`src/rtl/traffic_light_fsm_pkg.sv`:
```
// traffic_pkg: shared state encodings and light constants for the intersection controller
package traffic_pkg;
    typedef enum logic [2:0] {
        MAIN_GREEN  = 3'd0,
        MAIN_YELLOW = 3'd1,
        ALL_RED_A   = 3'd2,
        SIDE_GREEN  = 3'd3,
        SIDE_YELLOW = 3'd4,
        ALL_RED_B   = 3'd5
    } state_e;

    localparam logic [2:0] LIGHT_RED    = 3'b100;
    localparam logic [2:0] LIGHT_YELLOW = 3'b010;
    localparam logic [2:0] LIGHT_GREEN  = 3'b001;

    function automatic logic [5:0] lights_of(state_e s);
        return {s == MAIN_GREEN ? LIGHT_GREEN : s == MAIN_YELLOW ? LIGHT_YELLOW : LIGHT_RED,
                s == SIDE_GREEN ? LIGHT_GREEN : s == SIDE_YELLOW ? LIGHT_YELLOW : LIGHT_RED};
    endfunction
endpackage

```
`src/rtl/traffic_light_fsm_timer.sv`:
```
// phase_timer: tick counter with clear, saturating hold at the final count and an expiry flag
module phase_timer #(
    parameter int TICK_W = 8
) (
    input  logic              clk,
    input  logic              reset,
    input  logic              tick_i,
    input  logic              clear_i,
    input  logic              hold_i,
    input  logic [TICK_W-1:0] dur_i,
    output logic              expired_o
);
    logic [TICK_W-1:0] count_q, count_d;
    logic              at_end;

    assign at_end    = count_q == dur_i - TICK_W'(1);
    assign expired_o = tick_i && at_end && !hold_i;

    always_comb begin
        count_d = clear_i ? '0 : !tick_i ? count_q : !at_end ? count_q + TICK_W'(1) : hold_i ? count_q : '0;
    end

    always_ff @(posedge clk) begin
        if (reset) count_q <= '0;
        else       count_q <= count_d;
    end
endmodule

```
`src/rtl/traffic_light_fsm.sv`:
```
// traffic_light_fsm: two-road phase controller timed by divider ticks, with latched side requests
module traffic_light_fsm
    import traffic_pkg::*;
#(
    parameter int                TICK_W         = 8,
    parameter logic [TICK_W-1:0] MAIN_GREEN_MIN = TICK_W'(10),
    parameter logic [TICK_W-1:0] MAIN_YELLOW_T  = TICK_W'(3),
    parameter logic [TICK_W-1:0] ALL_RED_T      = TICK_W'(1),
    parameter logic [TICK_W-1:0] SIDE_GREEN_T   = TICK_W'(6),
    parameter logic [TICK_W-1:0] SIDE_YELLOW_T  = TICK_W'(3)
) (
    input  logic       clk,
    input  logic       reset,
    input  logic       enable_input,
    input  logic       side_request,
    output logic [2:0] main_lights,
    output logic [2:0] side_lights,
    output logic       divider_reset,
    output logic [2:0] phase
);
    state_e            state_q, state_d;
    logic              req_pending_q, req_pending_d;
    logic              div_rst_q, div_rst_d;
    logic [2:0]        main_q, side_q;
    logic [TICK_W-1:0] dur;
    logic              illegal, hold, expired;

    phase_timer #(.TICK_W(TICK_W)) u_timer (
        .clk      (clk),
        .reset    (reset),
        .tick_i   (enable_input),
        .clear_i  (illegal),
        .hold_i   (hold),
        .dur_i    (dur),
        .expired_o(expired)
    );

    always_comb begin
        illegal = 3'(state_q) > 3'd5;
        hold    = state_q == MAIN_GREEN && !req_pending_q;
        dur     = state_q == MAIN_GREEN  ? MAIN_GREEN_MIN :
                  state_q == MAIN_YELLOW ? MAIN_YELLOW_T  :
                  state_q == SIDE_GREEN  ? SIDE_GREEN_T   :
                  state_q == SIDE_YELLOW ? SIDE_YELLOW_T  : ALL_RED_T;
        state_d = illegal                  ? MAIN_GREEN  :
                  !expired                 ? state_q     :
                  state_q == MAIN_GREEN    ? MAIN_YELLOW :
                  state_q == MAIN_YELLOW   ? ALL_RED_A   :
                  state_q == ALL_RED_A     ? SIDE_GREEN  :
                  state_q == SIDE_GREEN    ? SIDE_YELLOW :
                  state_q == SIDE_YELLOW   ? ALL_RED_B   : MAIN_GREEN;
        // a request arriving in the SIDE_GREEN entry cycle survives for the next cycle
        req_pending_d = side_request || (req_pending_q && !(state_d == SIDE_GREEN && state_q != SIDE_GREEN));
        div_rst_d     = state_d != state_q;
    end

    always_ff @(posedge clk) begin
        if (reset) begin
            state_q       <= MAIN_GREEN;
            req_pending_q <= 1'b0;
            div_rst_q     <= 1'b1;
            main_q        <= LIGHT_GREEN;
            side_q        <= LIGHT_RED;
        end else begin
            state_q          <= state_d;
            req_pending_q    <= req_pending_d;
            div_rst_q        <= div_rst_d;
            {main_q, side_q} <= lights_of(state_d);
        end
    end

    assign main_lights   = main_q;
    assign side_lights   = side_q;
    assign divider_reset = div_rst_q;
    assign phase         = 3'(state_q);
endmodule
```
`config.mk`:
```
export PLATFORM = ihp-sg13g2
export DESIGN_NAME = traffic_light_fsm
export DESIGN_NICKNAME = d
export VERILOG_FILES = /design/src/rtl/traffic_light_fsm_pkg.sv /design/src/rtl/traffic_light_fsm_timer.sv /design/src/rtl/traffic_light_fsm.sv
export SDC_FILE = /design/constraint.sdc
export NUM_CORES = 1
export LEC_CHECK = 0
export BUFFER_PORTS_ARGS = -buffer_cell sg13g2_buf_4
export CAP_MARGIN = 20
export CORE_AREA = 20 20 90 93
export DETAILED_ROUTE_END_ITERATION = 7
export DIE_AREA = 0 0 110 113
export PLACE_DENSITY = 0.75
export SYNTH_ARGS = -nofsm -noshare
export SYNTH_HDL_FRONTEND = slang
export SYNTH_HIERARCHICAL = 1
export SYNTH_SLANG_ARGS = --single-unit
```
`constraint.sdc`:
```
create_clock -name clk -period 4.04 [get_ports clk]
set_input_delay 0.808 -clock clk [delete_from_list [all_inputs] [get_ports clk]]
set_output_delay 0.808 -clock clk [all_outputs]
set_load 0.02 [all_outputs]
```
## Yosys cells after proc, flatten, opt, wreduce, memory -nomap -nowiden

Cells that the tools add are included.

- Flip-flop bits (word level): 19
- Bits of input ports: 4

- Magnitude comparators: 1
- Reductions and logical operators: 15
- Muxes and demuxes: 16
- Eq/ne operators: 11
- Add/sub/neg operators: 2

Operator list:

| cell | count |
|---|---|
| 3-bit 2-to-1 mux | 12 |
| 8-bit 2-to-1 mux | 2 |
| 3-bit by 2-bit equality test with 1-bit output, second input constant | 3 |
| 8-bit by 1-bit adder with 8-bit output, second input constant | 1 |
| 8-bit equality test | 1 |
| 3-bit by 1-bit equality test with 1-bit output, second input constant | 2 |
| 3-bit equality test, second input constant | 2 |
| 3-bit zero test | 2 |
| 2-bit OR reduction | 3 |
| 1-bit logical AND | 5 |
| 4-bit by 1-bit subtractor with 5-bit output, second input constant | 1 |
| 4-bit 2-to-1 mux | 1 |
| 3-bit > comparator, second input constant | 1 |
| 1-bit zero test | 3 |
| 3-bit by 2-bit != test with 1-bit output, second input constant | 1 |
| 3-bit != test | 1 |
| 2-bit 2-to-1 mux | 1 |
| 2-bit != test, second input constant | 1 |
| 2-bit AND reduction | 1 |
| 1-bit logical OR | 1 |

## Longest topological paths before layout

Gate-level depths: netlist of run 1.

- Depth after elaboration: 16
- Depth in mapped cells: 12
- Depth with buffers taken out: 10

## Cells and area by module

Netlist of run 1, hierarchy kept.

By module, submodules not included:

| module | times used | area each (um2) | sequential area each (um2) | cells an instance |
|---|---|---|---|---|
| phase_timer | 1 | 1344.3 | 391.9 | 94 |
| traffic_light_fsm | 1 | 987.0 | 538.9 | 53 |

## Worst setup path before layout of run 1

No wires, ideal clock.

- Kind: flip-flop to flip-flop
- From: register state_q[1] (netlist: phase[1])
- To: register main_q[1] (netlist: main_lights[1])
- Period minus slack after synthesis: 2028 ps
- Arrival: 1902 ps
- Buffers on the path: 2
- Cell stages (with the launch flop): 13
- Setup time: 126 ps
- Setup slack: 2012 ps
- Cell sequence: dfrbpq_1 -> buf_8 -> nor2b_1 -> or3_1 -> or4_1 -> nor3_2 -> o21ai_1 -> a221oi_1 -> buf_2 -> and4_1 -> nand2b_1 -> a21o_1 -> nor3_2

RTL lines:

| element | line | text |
|---|---|---|
| start: declaration | traffic_light_fsm.sv:21 | `state_e state_q, state_d;` |
| start signal: assignment | traffic_light_fsm.sv:65 | `state_q <= state_d;` |
| 3-bit by 2-bit equality test with 1-bit output | traffic_light_fsm.sv:43 | `state_q == SIDE_GREEN ? SIDE_GREEN_T :` |
| 3-bit 2-to-1 mux | traffic_light_fsm.sv:43 |  |
| 3-bit 2-to-1 mux | traffic_light_fsm.sv:42 | `state_q == MAIN_YELLOW ? MAIN_YELLOW_T :` |
| 4-bit 2-to-1 mux * | traffic_light_fsm.sv:41 | `dur = state_q == MAIN_GREEN ? MAIN_GREEN_MIN :` |
| via dur[0] | traffic_light_fsm.sv:25 | `logic [TICK_W-1:0] dur;` |
| 4-bit by 1-bit subtractor with 5-bit output * | traffic_light_fsm_timer.sv:16 | `assign at_end = count_q == dur_i - TICK_W'(1);` |
| 8-bit equality test * | traffic_light_fsm_timer.sv:16 |  |
| 1-bit logical AND * (2 in a row) | traffic_light_fsm_timer.sv:17 | `assign expired_o = tick_i && at_end && !hold_i;` |
| via expired | traffic_light_fsm.sv:26 | `logic illegal, hold, expired;` |
| 3-bit 2-to-1 mux * | traffic_light_fsm.sv:46 | `!expired ? state_q :` |
| 3-bit 2-to-1 mux * | traffic_light_fsm.sv:45 | `state_d = illegal ? MAIN_GREEN :` |
| 3-bit by 1-bit equality test with 1-bit output or 3-bit zero test (tied branches) | traffic_light_fsm_pkg.sv:17 | `return {s == MAIN_GREEN ? LIGHT_GREEN : s == MAIN_YELLOW ? LIGHT_YELLOW : LIGHT_RED,` |
| 3-bit 2-to-1 mux or 2-bit OR reduction (tied branches) | n/a |  |
| end signal: assignment | traffic_light_fsm.sv:68 | `{main_q, side_q} <= lights_of(state_d);` |
| end: declaration | traffic_light_fsm.sv:24 | `logic [2:0] main_q, side_q;` |

The timed path passes the listed nets; every way through them passes the cells marked *.
A chain may end at the register's enable or synchronous reset.

## Worst setup path after layout of run 1

- From: register state_q[2] (netlist: phase[2])
- To: register main_q[1] (netlist: main_lights[1])

- Longest elaborated chain between the ends: 13

Ends and longest elaborated chain:

| element | line | text |
|---|---|---|
| 3-bit equality test | traffic_light_fsm.sv:44 | `state_q == SIDE_YELLOW ? SIDE_YELLOW_T : ALL_RED_T;` |
| 2-bit 2-to-1 mux | traffic_light_fsm.sv:44 |  |
| 3-bit 2-to-1 mux | traffic_light_fsm.sv:43 |  |
| 3-bit 2-to-1 mux | traffic_light_fsm.sv:42 |  |
| 4-bit 2-to-1 mux * | traffic_light_fsm.sv:41 |  |
| via dur[1] | traffic_light_fsm.sv:25 |  |
| 4-bit by 1-bit subtractor with 5-bit output * | traffic_light_fsm_timer.sv:16 |  |
| 8-bit equality test * | traffic_light_fsm_timer.sv:16 |  |
| 1-bit logical AND * (2 in a row) | traffic_light_fsm_timer.sv:17 |  |
| via expired | traffic_light_fsm.sv:26 |  |
| 3-bit 2-to-1 mux * | traffic_light_fsm.sv:46 |  |
| 3-bit 2-to-1 mux * | traffic_light_fsm.sv:45 |  |
| 3-bit by 1-bit equality test with 1-bit output or 3-bit zero test (tied branches) | traffic_light_fsm_pkg.sv:17 |  |
| 3-bit 2-to-1 mux or 2-bit OR reduction (tied branches) | n/a |  |

Marks and branches as above.

==> results of run 1 <==
[cell families after synthesis]
kind of cell | count (synthesis)
AND/OR/NAND/NOR | 73
other | 3
buffers and inverters | 13
multiplexers | 2
AO/OA/AOI/OAI | 30
XOR/XNOR | 7
flip-flops | 19
[registers in the layout (all words and copies together) (netlist names)]
| signal | flops |
|---|---|
| divider_reset | 1 |
| main_lights | 3 |
| phase | 3 |
| req_pending_q | 1 |
| side_lights | 3 |
| u_timer/count_q | 8 |
[power groups by stage]
| stage | Sequential, mW | Clock, mW | Combinational, mW |
|---|---|---|---|
| floorplan | 0.258 | 0 | 0.0125 |
| global placement | 0.259 | 0 | 0.0175 |
| detailed placement | 0.259 | 0 | 0.0180 |
| CTS | 0.256 | 0.0906 | 0.0182 |
| global route | 0.256 | 0.0968 | 0.0213 |
| finish | 0.256 | 0.0872 | 0.0190 |
[worst max path at each step]
stage               depth (start not counted)        endpoint
detailed placement                         10  main_lights[1]
floorplan                                  12  main_lights[1]
finish                                     10  main_lights[1]
CTS                                        10  main_lights[1]
global placement                           11  main_lights[1]
global route                               10        phase[2]
[critical path, delay by kind of cell, from the launching register on]
family	cells	cell delay (ns)
buf+inv	1	0.19
compound gates	4	0.89
flops	1	0.24
simple gates	5	0.97
[layout by cell type, fill, tap and decap left out, types with 4 or more instances in the layout]
master,n
dfrbpq_1,19
tiehi,19
buf_4,18
a21o_1,11
tielo,11
nand3_1,10
inv_1,8
nor2b_1,7
a21oi_1,7
or3_1,7
nor2_1,7
buf_1,7
nand2b_1,6
nand3b_1,6
o21ai_1,5
a22oi_1,5
nor3_1,4
nor4_1,4
nand2_1,4
xor2_1,4
nand4_1,4
[metal layers]
metal / routed length, um / up-vias
Metal5: 0 / -
Metal3: 1550 / 37
Metal4: 184 / 0
Metal2: 2160 / 479
Metal1: - / 606
[cell type report]
type                            instances  area [um2]  share of cell area [%]
Sequential cell                        19         931                    33.9
Tie cell                               30         218                    7.94
Multi-Input combinational cell        112        1240                    45.2
Inverter                                7        38.1                    1.39
Clock inverter                          1        5.44                   0.198
Timing Repair Buffer                   20         240                    8.73
Clock buffer                            5        72.6                    2.65
==> metrics.csv, run 1 <==
metric,value,unit
avgRoutedWirePerCell,20.1,um
min_period_over_period,59.5,%
holdCritStartpoint,req_pending_q,
taps,0,
cts_root_buf,buf_4,
fanout_violations,0,
postCtsHoldBufs,0,
cts_max_path_buffers,2,
grt_start_max_net_pins,9,
grt_overflow,0,
finalCriticalPeriod,2.41,ns
post-route-drc-count,0,
hold_depth,2,
fin_tns_setup,0,ns
synth_mux_area_share,1.56,%
max_slew_margin,81.7,%
drtAntennaViolNets,0,
critical_path_class,flop to flop,
grt_usage,4.64,%
grt_util_metal4,0,%
metal3_usage,6.35,%
p_total,0.362,mW
portBuffers,13,
max_slew.worst_pin.slew,0.460,ns
reg2reg_setup_slack,1.63,ns
p_leak,135,nW
ys_top_cells_by_count,"dfrbpq_1, a21o_1, nand3_1",
ys_warn_count,4,
synth_xor_area_share,4.36,%
ff2ff_path_depth,10,
grt_pass1_vias,1099,
first_pass_iters,4,
cts_tree,done,
worst_path_most_repeated_cell,nor3_2,
hold_slack,0.331,ns
synthCells,147,
p_per_area,132,nW/um2
htreeDepth,2,
yosysMostFrequentCell,dfrbpq_1,
seqPwrFrac,70.7,%
synth_simple_gate_area_share,33.0,%
required,4.10,ns
seq_area_frac_synth,39.9,%
synth-seq-cells,19,
grt_pass1_wl,6490,um
synth_top_cell_by_area,dfrbpq_1,
start_util,49.2,%
drt-total-wl,3900,um
critPathMaxStageDelay,0.41,ns
status,completed,
final_util,57.9,%
switching_share,15.2,%
place_ws,1.66,ns
comb_power_share,5.3,%
dieArea,12400,um2
r2r-end,main_lights[1],
worst_slack,1.63,ns
antenna_cells,0,
drt_iter0_markers,89,
instances_no_fill,194,
start_kind,flop,
cp-end-kind,flop,
grt_busiest_layer,Metal2,
power_switching,0.0549,mW
avgSynthCellArea,15.9,um2
area_growth_syn_to_layout,17.7,%
p_clk_share,24.1,%
cts_buffers,5,
irDropWorstVdd,0.000862,V
hold_viol,0,
die_w,110,um
place_inst,188,
row_count,18,
crit_start,phase[2],
intPower,0.307,mW
cap_violations,0,
cpMaxStageDelayCell,a221oi_1,
die_height,113,um
hold_path.class,flop to flop,
cts_resized,0,
filler_cell_count,270,
synth_area,2330,um2
fin_skew,0.00382,ns
antenna_found_initial,0,
path_max_fanout,8,
placed_cell_area,2670,um2
cts_setup_buffers,0,
min_to,req_pending_q,
ys_types,35,
drive_gt1_share,12.4,%
fmax,416,MHz
synth_comb_area_leader,simple AND/OR/NAND/NOR gates,
clk_latency,0.19,ns
r2r-start,phase[2],
io_pins,14,
synth-main-ff-cell,dfrbpq_1,
cts_sinks,19,
viasPerCell,5.78,
crit_chain,"buf_1, a21oi_1, or4_1, nor3_2, o21ai_1, a221oi_1, and4_1, nand2b_1, a21o_1, nor3_2",
drv_slew,0,
coreArea,4740,um2
final_cell_area,2740,um2
detailroute.via_count,1122,
crit_arrival,2.46,ns
clkTransAtPathRegs,0.04,ns
gp_congestion,0.489,
synth_compound_area_share,14.2,%
hpwlAfterDp,3030,um
setup_viol,0,
nets,199,
grt_use_metal2,13.2,%
synth_top_area_share,39.9,%
synth.area.top_cells,"dfrbpq_1, a21o_1, nand3_1",
rsz0062_at_grt,false,
Power figures use the tool's default switching activity.
==> run 2: changes to the inputs <==
--- a/config.mk
+++ b/config.mk
@@ -5,12 +5,13 @@
 export SDC_FILE = /design/constraint.sdc
 export NUM_CORES = 1
 export LEC_CHECK = 0
+export ABC_AREA = 1
 export BUFFER_PORTS_ARGS = -buffer_cell sg13g2_buf_4
 export CAP_MARGIN = 20
-export CORE_AREA = 20 20 90 93
+export CORE_AREA = 20 20 89 92
 export DETAILED_ROUTE_END_ITERATION = 7
-export DIE_AREA = 0 0 110 113
-export PLACE_DENSITY = 0.75
+export DIE_AREA = 0 0 109 112
+export PLACE_DENSITY = 0.79
 export SYNTH_ARGS = -nofsm -noshare
 export SYNTH_HDL_FRONTEND = slang
 export SYNTH_HIERARCHICAL = 1
==> constraint.sdc (replaced) <==
create_clock -name clk -period 2.2 [get_ports clk]
set_input_delay 0.44 -clock clk [delete_from_list [all_inputs] [get_ports clk]]
set_output_delay 0.44 -clock clk [all_outputs]
set_load 0.02 [all_outputs]
==> metrics.csv, run 2 <==
metric,value,unit,change
dieArea,12200,um2,"was 12,400 um2"
place_inst,216,,was 188
fin_skew,0.00586,ns,was 0.00382 ns
antenna_found_initial,0,,unchanged
cap_violations,0,,unchanged
drtAntennaViolNets,0,,unchanged
grt_usage,4.52,%,was 4.64%
fanout_violations,0,,unchanged
max_slew_margin,91.6,%,was 81.7%
final_util,58.8,%,was 57.9%
grt_overflow,0,,unchanged
synth-seq-cells,19,,unchanged
grt_pass1_vias,1081,,"was 1,099"
start_util,49.1,%,was 49.2%
gp_congestion,0.489,,about the same
row_count,18,,unchanged
min_period_over_period,91.2,%,was 59.5%
coreArea,4670,um2,was 4740 um2
grt_pass1_wl,6020,um,was 6490 um
reg2reg_setup_slack,0.19,ns,was 1.63 ns
postCtsHoldBufs,0,,unchanged
cts_tree,done,,unchanged
viasPerCell,4.73,,was 5.78
finalCriticalPeriod,2.01,ns,was 2.41 ns
final_cell_mix,"nand2_1, inv_1, tiehi",,"was dfrbpq_1, tiehi, buf_4"
detailroute.via_count,1070,,"was 1,122"
synthCells,175,,was 147
drv_slew,0,,unchanged
cts_buffers,5,,unchanged
synth.area.top_cells,"dfrbpq_1, nand2_1, nor2_1",,"was dfrbpq_1, a21o_1, nand3_1"
metal4WireLength,64,um,was 184 um
die_height,112,um,was 113 um
hold_viol,0,,unchanged
ys_types,20,,was 35
area_growth_syn_to_layout,19.6,%,was 17.7%
taps,0,,unchanged
fmax,498,MHz,was 416 MHz
clk_latency,0.20,ns,was 0.19 ns
required,2.28,ns,was 4.10 ns
nets,231,,was 199
drt-metal2-wl,2130,um,was 2160 um
grt_start_max_net_pins,9,,unchanged
antenna_cells,0,,unchanged
io_pins,14,,unchanged
final_common_cell,nand2_1,,
start_kind,flop,,unchanged
cts_sinks,19,,unchanged
synth_top_area_share,40.6,%,was 39.9%
status,completed,,unchanged
path_max_fanout,5,,was 8
crit_arrival,2.09,ns,was 2.46 ns
p_leak,126,nW,was 135 nW
max_slew.worst_pin.slew,0.210,ns,was 0.460 ns
avgRoutedWirePerCell,16.0,um,was 20.1 um
placed_cell_area,2630,um2,was 2670 um2
p_per_area,237,nW/um2,was 132 nW/um2
synth_area,2300,um2,was 2330 um2
cp-end-kind,flop,,unchanged
p_total,0.650,mW,was 0.362 mW
dr_wl_metal3,1420,um,was 1550 um
setup_viol,0,,unchanged
die_w,109,um,was 110 um
hpwlAfterDp,2810,um,was 3030 um
ys_warn_count,4,,unchanged
largest_register_ffs,8,,unchanged
instances_no_fill,226,,was 194
synth_top_cell_by_area,dfrbpq_1,,unchanged
drive_gt1_share,20.8,%,was 12.4%
drt-total-wl,3620,um,was 3900 um
cts_root_buf,buf_2,,was buf_4
avgSynthCellArea,13.1,um2,was 15.9 um2
first_pass_iters,4,,unchanged
yosysMostFrequentCell,nand2_1,,was dfrbpq_1
seq_area_frac_synth,40.6,%,was 39.9%
post-route-drc-count,0,,unchanged
htreeDepth,2,,unchanged
drt_iter0_markers,51,,was 89
ys_top_cells_by_count,"nand2_1, inv_1, nor2_1, dfrbpq_1, nand3_1",,"was dfrbpq_1, a21o_1, nand3_1"
synth-main-ff-cell,dfrbpq_1,,unchanged
hold_path.class,flop to flop,,unchanged
clkTransAtPathRegs,0.06,ns,was 0.04 ns
top_register,u_timer/count_q,,unchanged
final_cell_area,2750,um2,was 2740 um2
portBuffers,13,,unchanged
critical_path_class,flop to flop,,unchanged
filler_cell_count,286,,was 270
irDropWorstVdd,0.00226,V,was 0.000862 V
cts_max_path_buffers,2,,unchanged
run 2: worst paths after layout:
check                                   startpoint                 end  depth (start not counted)
worst min register to register  u_timer/count_q[6]  u_timer/count_q[6]                          2
worst min-delay path            u_timer/count_q[6]  u_timer/count_q[6]                          2
worst max-delay path                      phase[2]      main_lights[2]                         20
worst max register to register            phase[2]      main_lights[2]                         20
run 2: cells by family after synthesis:
| kind of cell | after synthesis | share of synthesized area [%] |
|---|---|---|
| AND/OR/NAND/NOR | 103 | 38.0 |
| buffers and inverters | 28 | 9.17 |
| flip-flops | 19 | 40.6 |
| AO/OA/AOI/OAI | 12 | 4.98 |
| XOR/XNOR | 10 | 6.32 |
| other | 3 | 0.949 |
run 2: timing repair:
| item | in CTS | in global routing |
|---|---|---|
| resized for setup | 0 | 9 |
| setup endpoints to repair | 0 | 10 |
| endpoints found under the hold margin | 0 | 0 |
| setup buffers | 0 | 4 |
run 2: power breakdown:
part	total [mW]	switching [mW]	internal (mW)
clock network	0.126	0.0790	0.0466
logic	0.0495	0.0290	0.0205
registers	0.474	0.00561	0.469
total	0.650	0.114	0.536
run 2: cell type report:
| type | count | area (um2) | share of cell area, % |
|---|---|---|---|
| Clock buffer | 5 | 45.4 | 1.65 |
| Clock inverter | 1 | 5.44 | 0.198 |
| Inverter | 26 | 142 | 5.16 |
| Multi-Input combinational cell | 125 | 1160 | 42.2 |
| Sequential cell | 19 | 934 | 34.0 |
| Tie cell | 27 | 196 | 7.14 |
| Timing Repair Buffer | 23 | 265 | 9.65 |
run 2: routing by layer:
| layer | track usage [%] | part of all wire [%] |
|---|---|---|
| Metal5 | 0 | 0 |
| Metal4 | 0 | 1.8 |
| Metal3 | 6.45 | 39 |
| Metal2 | 12.5 | 59 |
run 2: critical path, stage by stage, from the launching register on:
cell and delay (ns):
dfrbpq_2 0.22, inv_1 0.06, nand2_1 0.09, nor2_2 0.08, nor2_1 0.07, nor2_2 0.09
nand3_1 0.17, nor2_2 0.09, nand3_1 0.10, nand2_1 0.05, nor2_1 0.05, nor2_2 0.09
nand2_2 0.08, nor3_2 0.10, buf_2 0.13, nand2_2 0.06, nand2_1 0.04, nand3_1 0.14
nand2_1 0.09, nor2_2 0.05, nor2b_1 0.05
run 2: stage by stage:
| step | worst slack [ns] | setup TNS (ns) | hold WS (ns) |
|---|---|---|---|
| finish | 0.193 | 0 | 0.316 |
| global placement | 0.0841 | 0 | 0.302 |
| CTS | 0.0266 | 0 | 0.324 |
| global route | -0.0593 | -0.140 | 0.348 |
| detailed placement | 0.0477 | 0 | 0.306 |
| floorplan | 0.0421 | 0 | 0.282 |
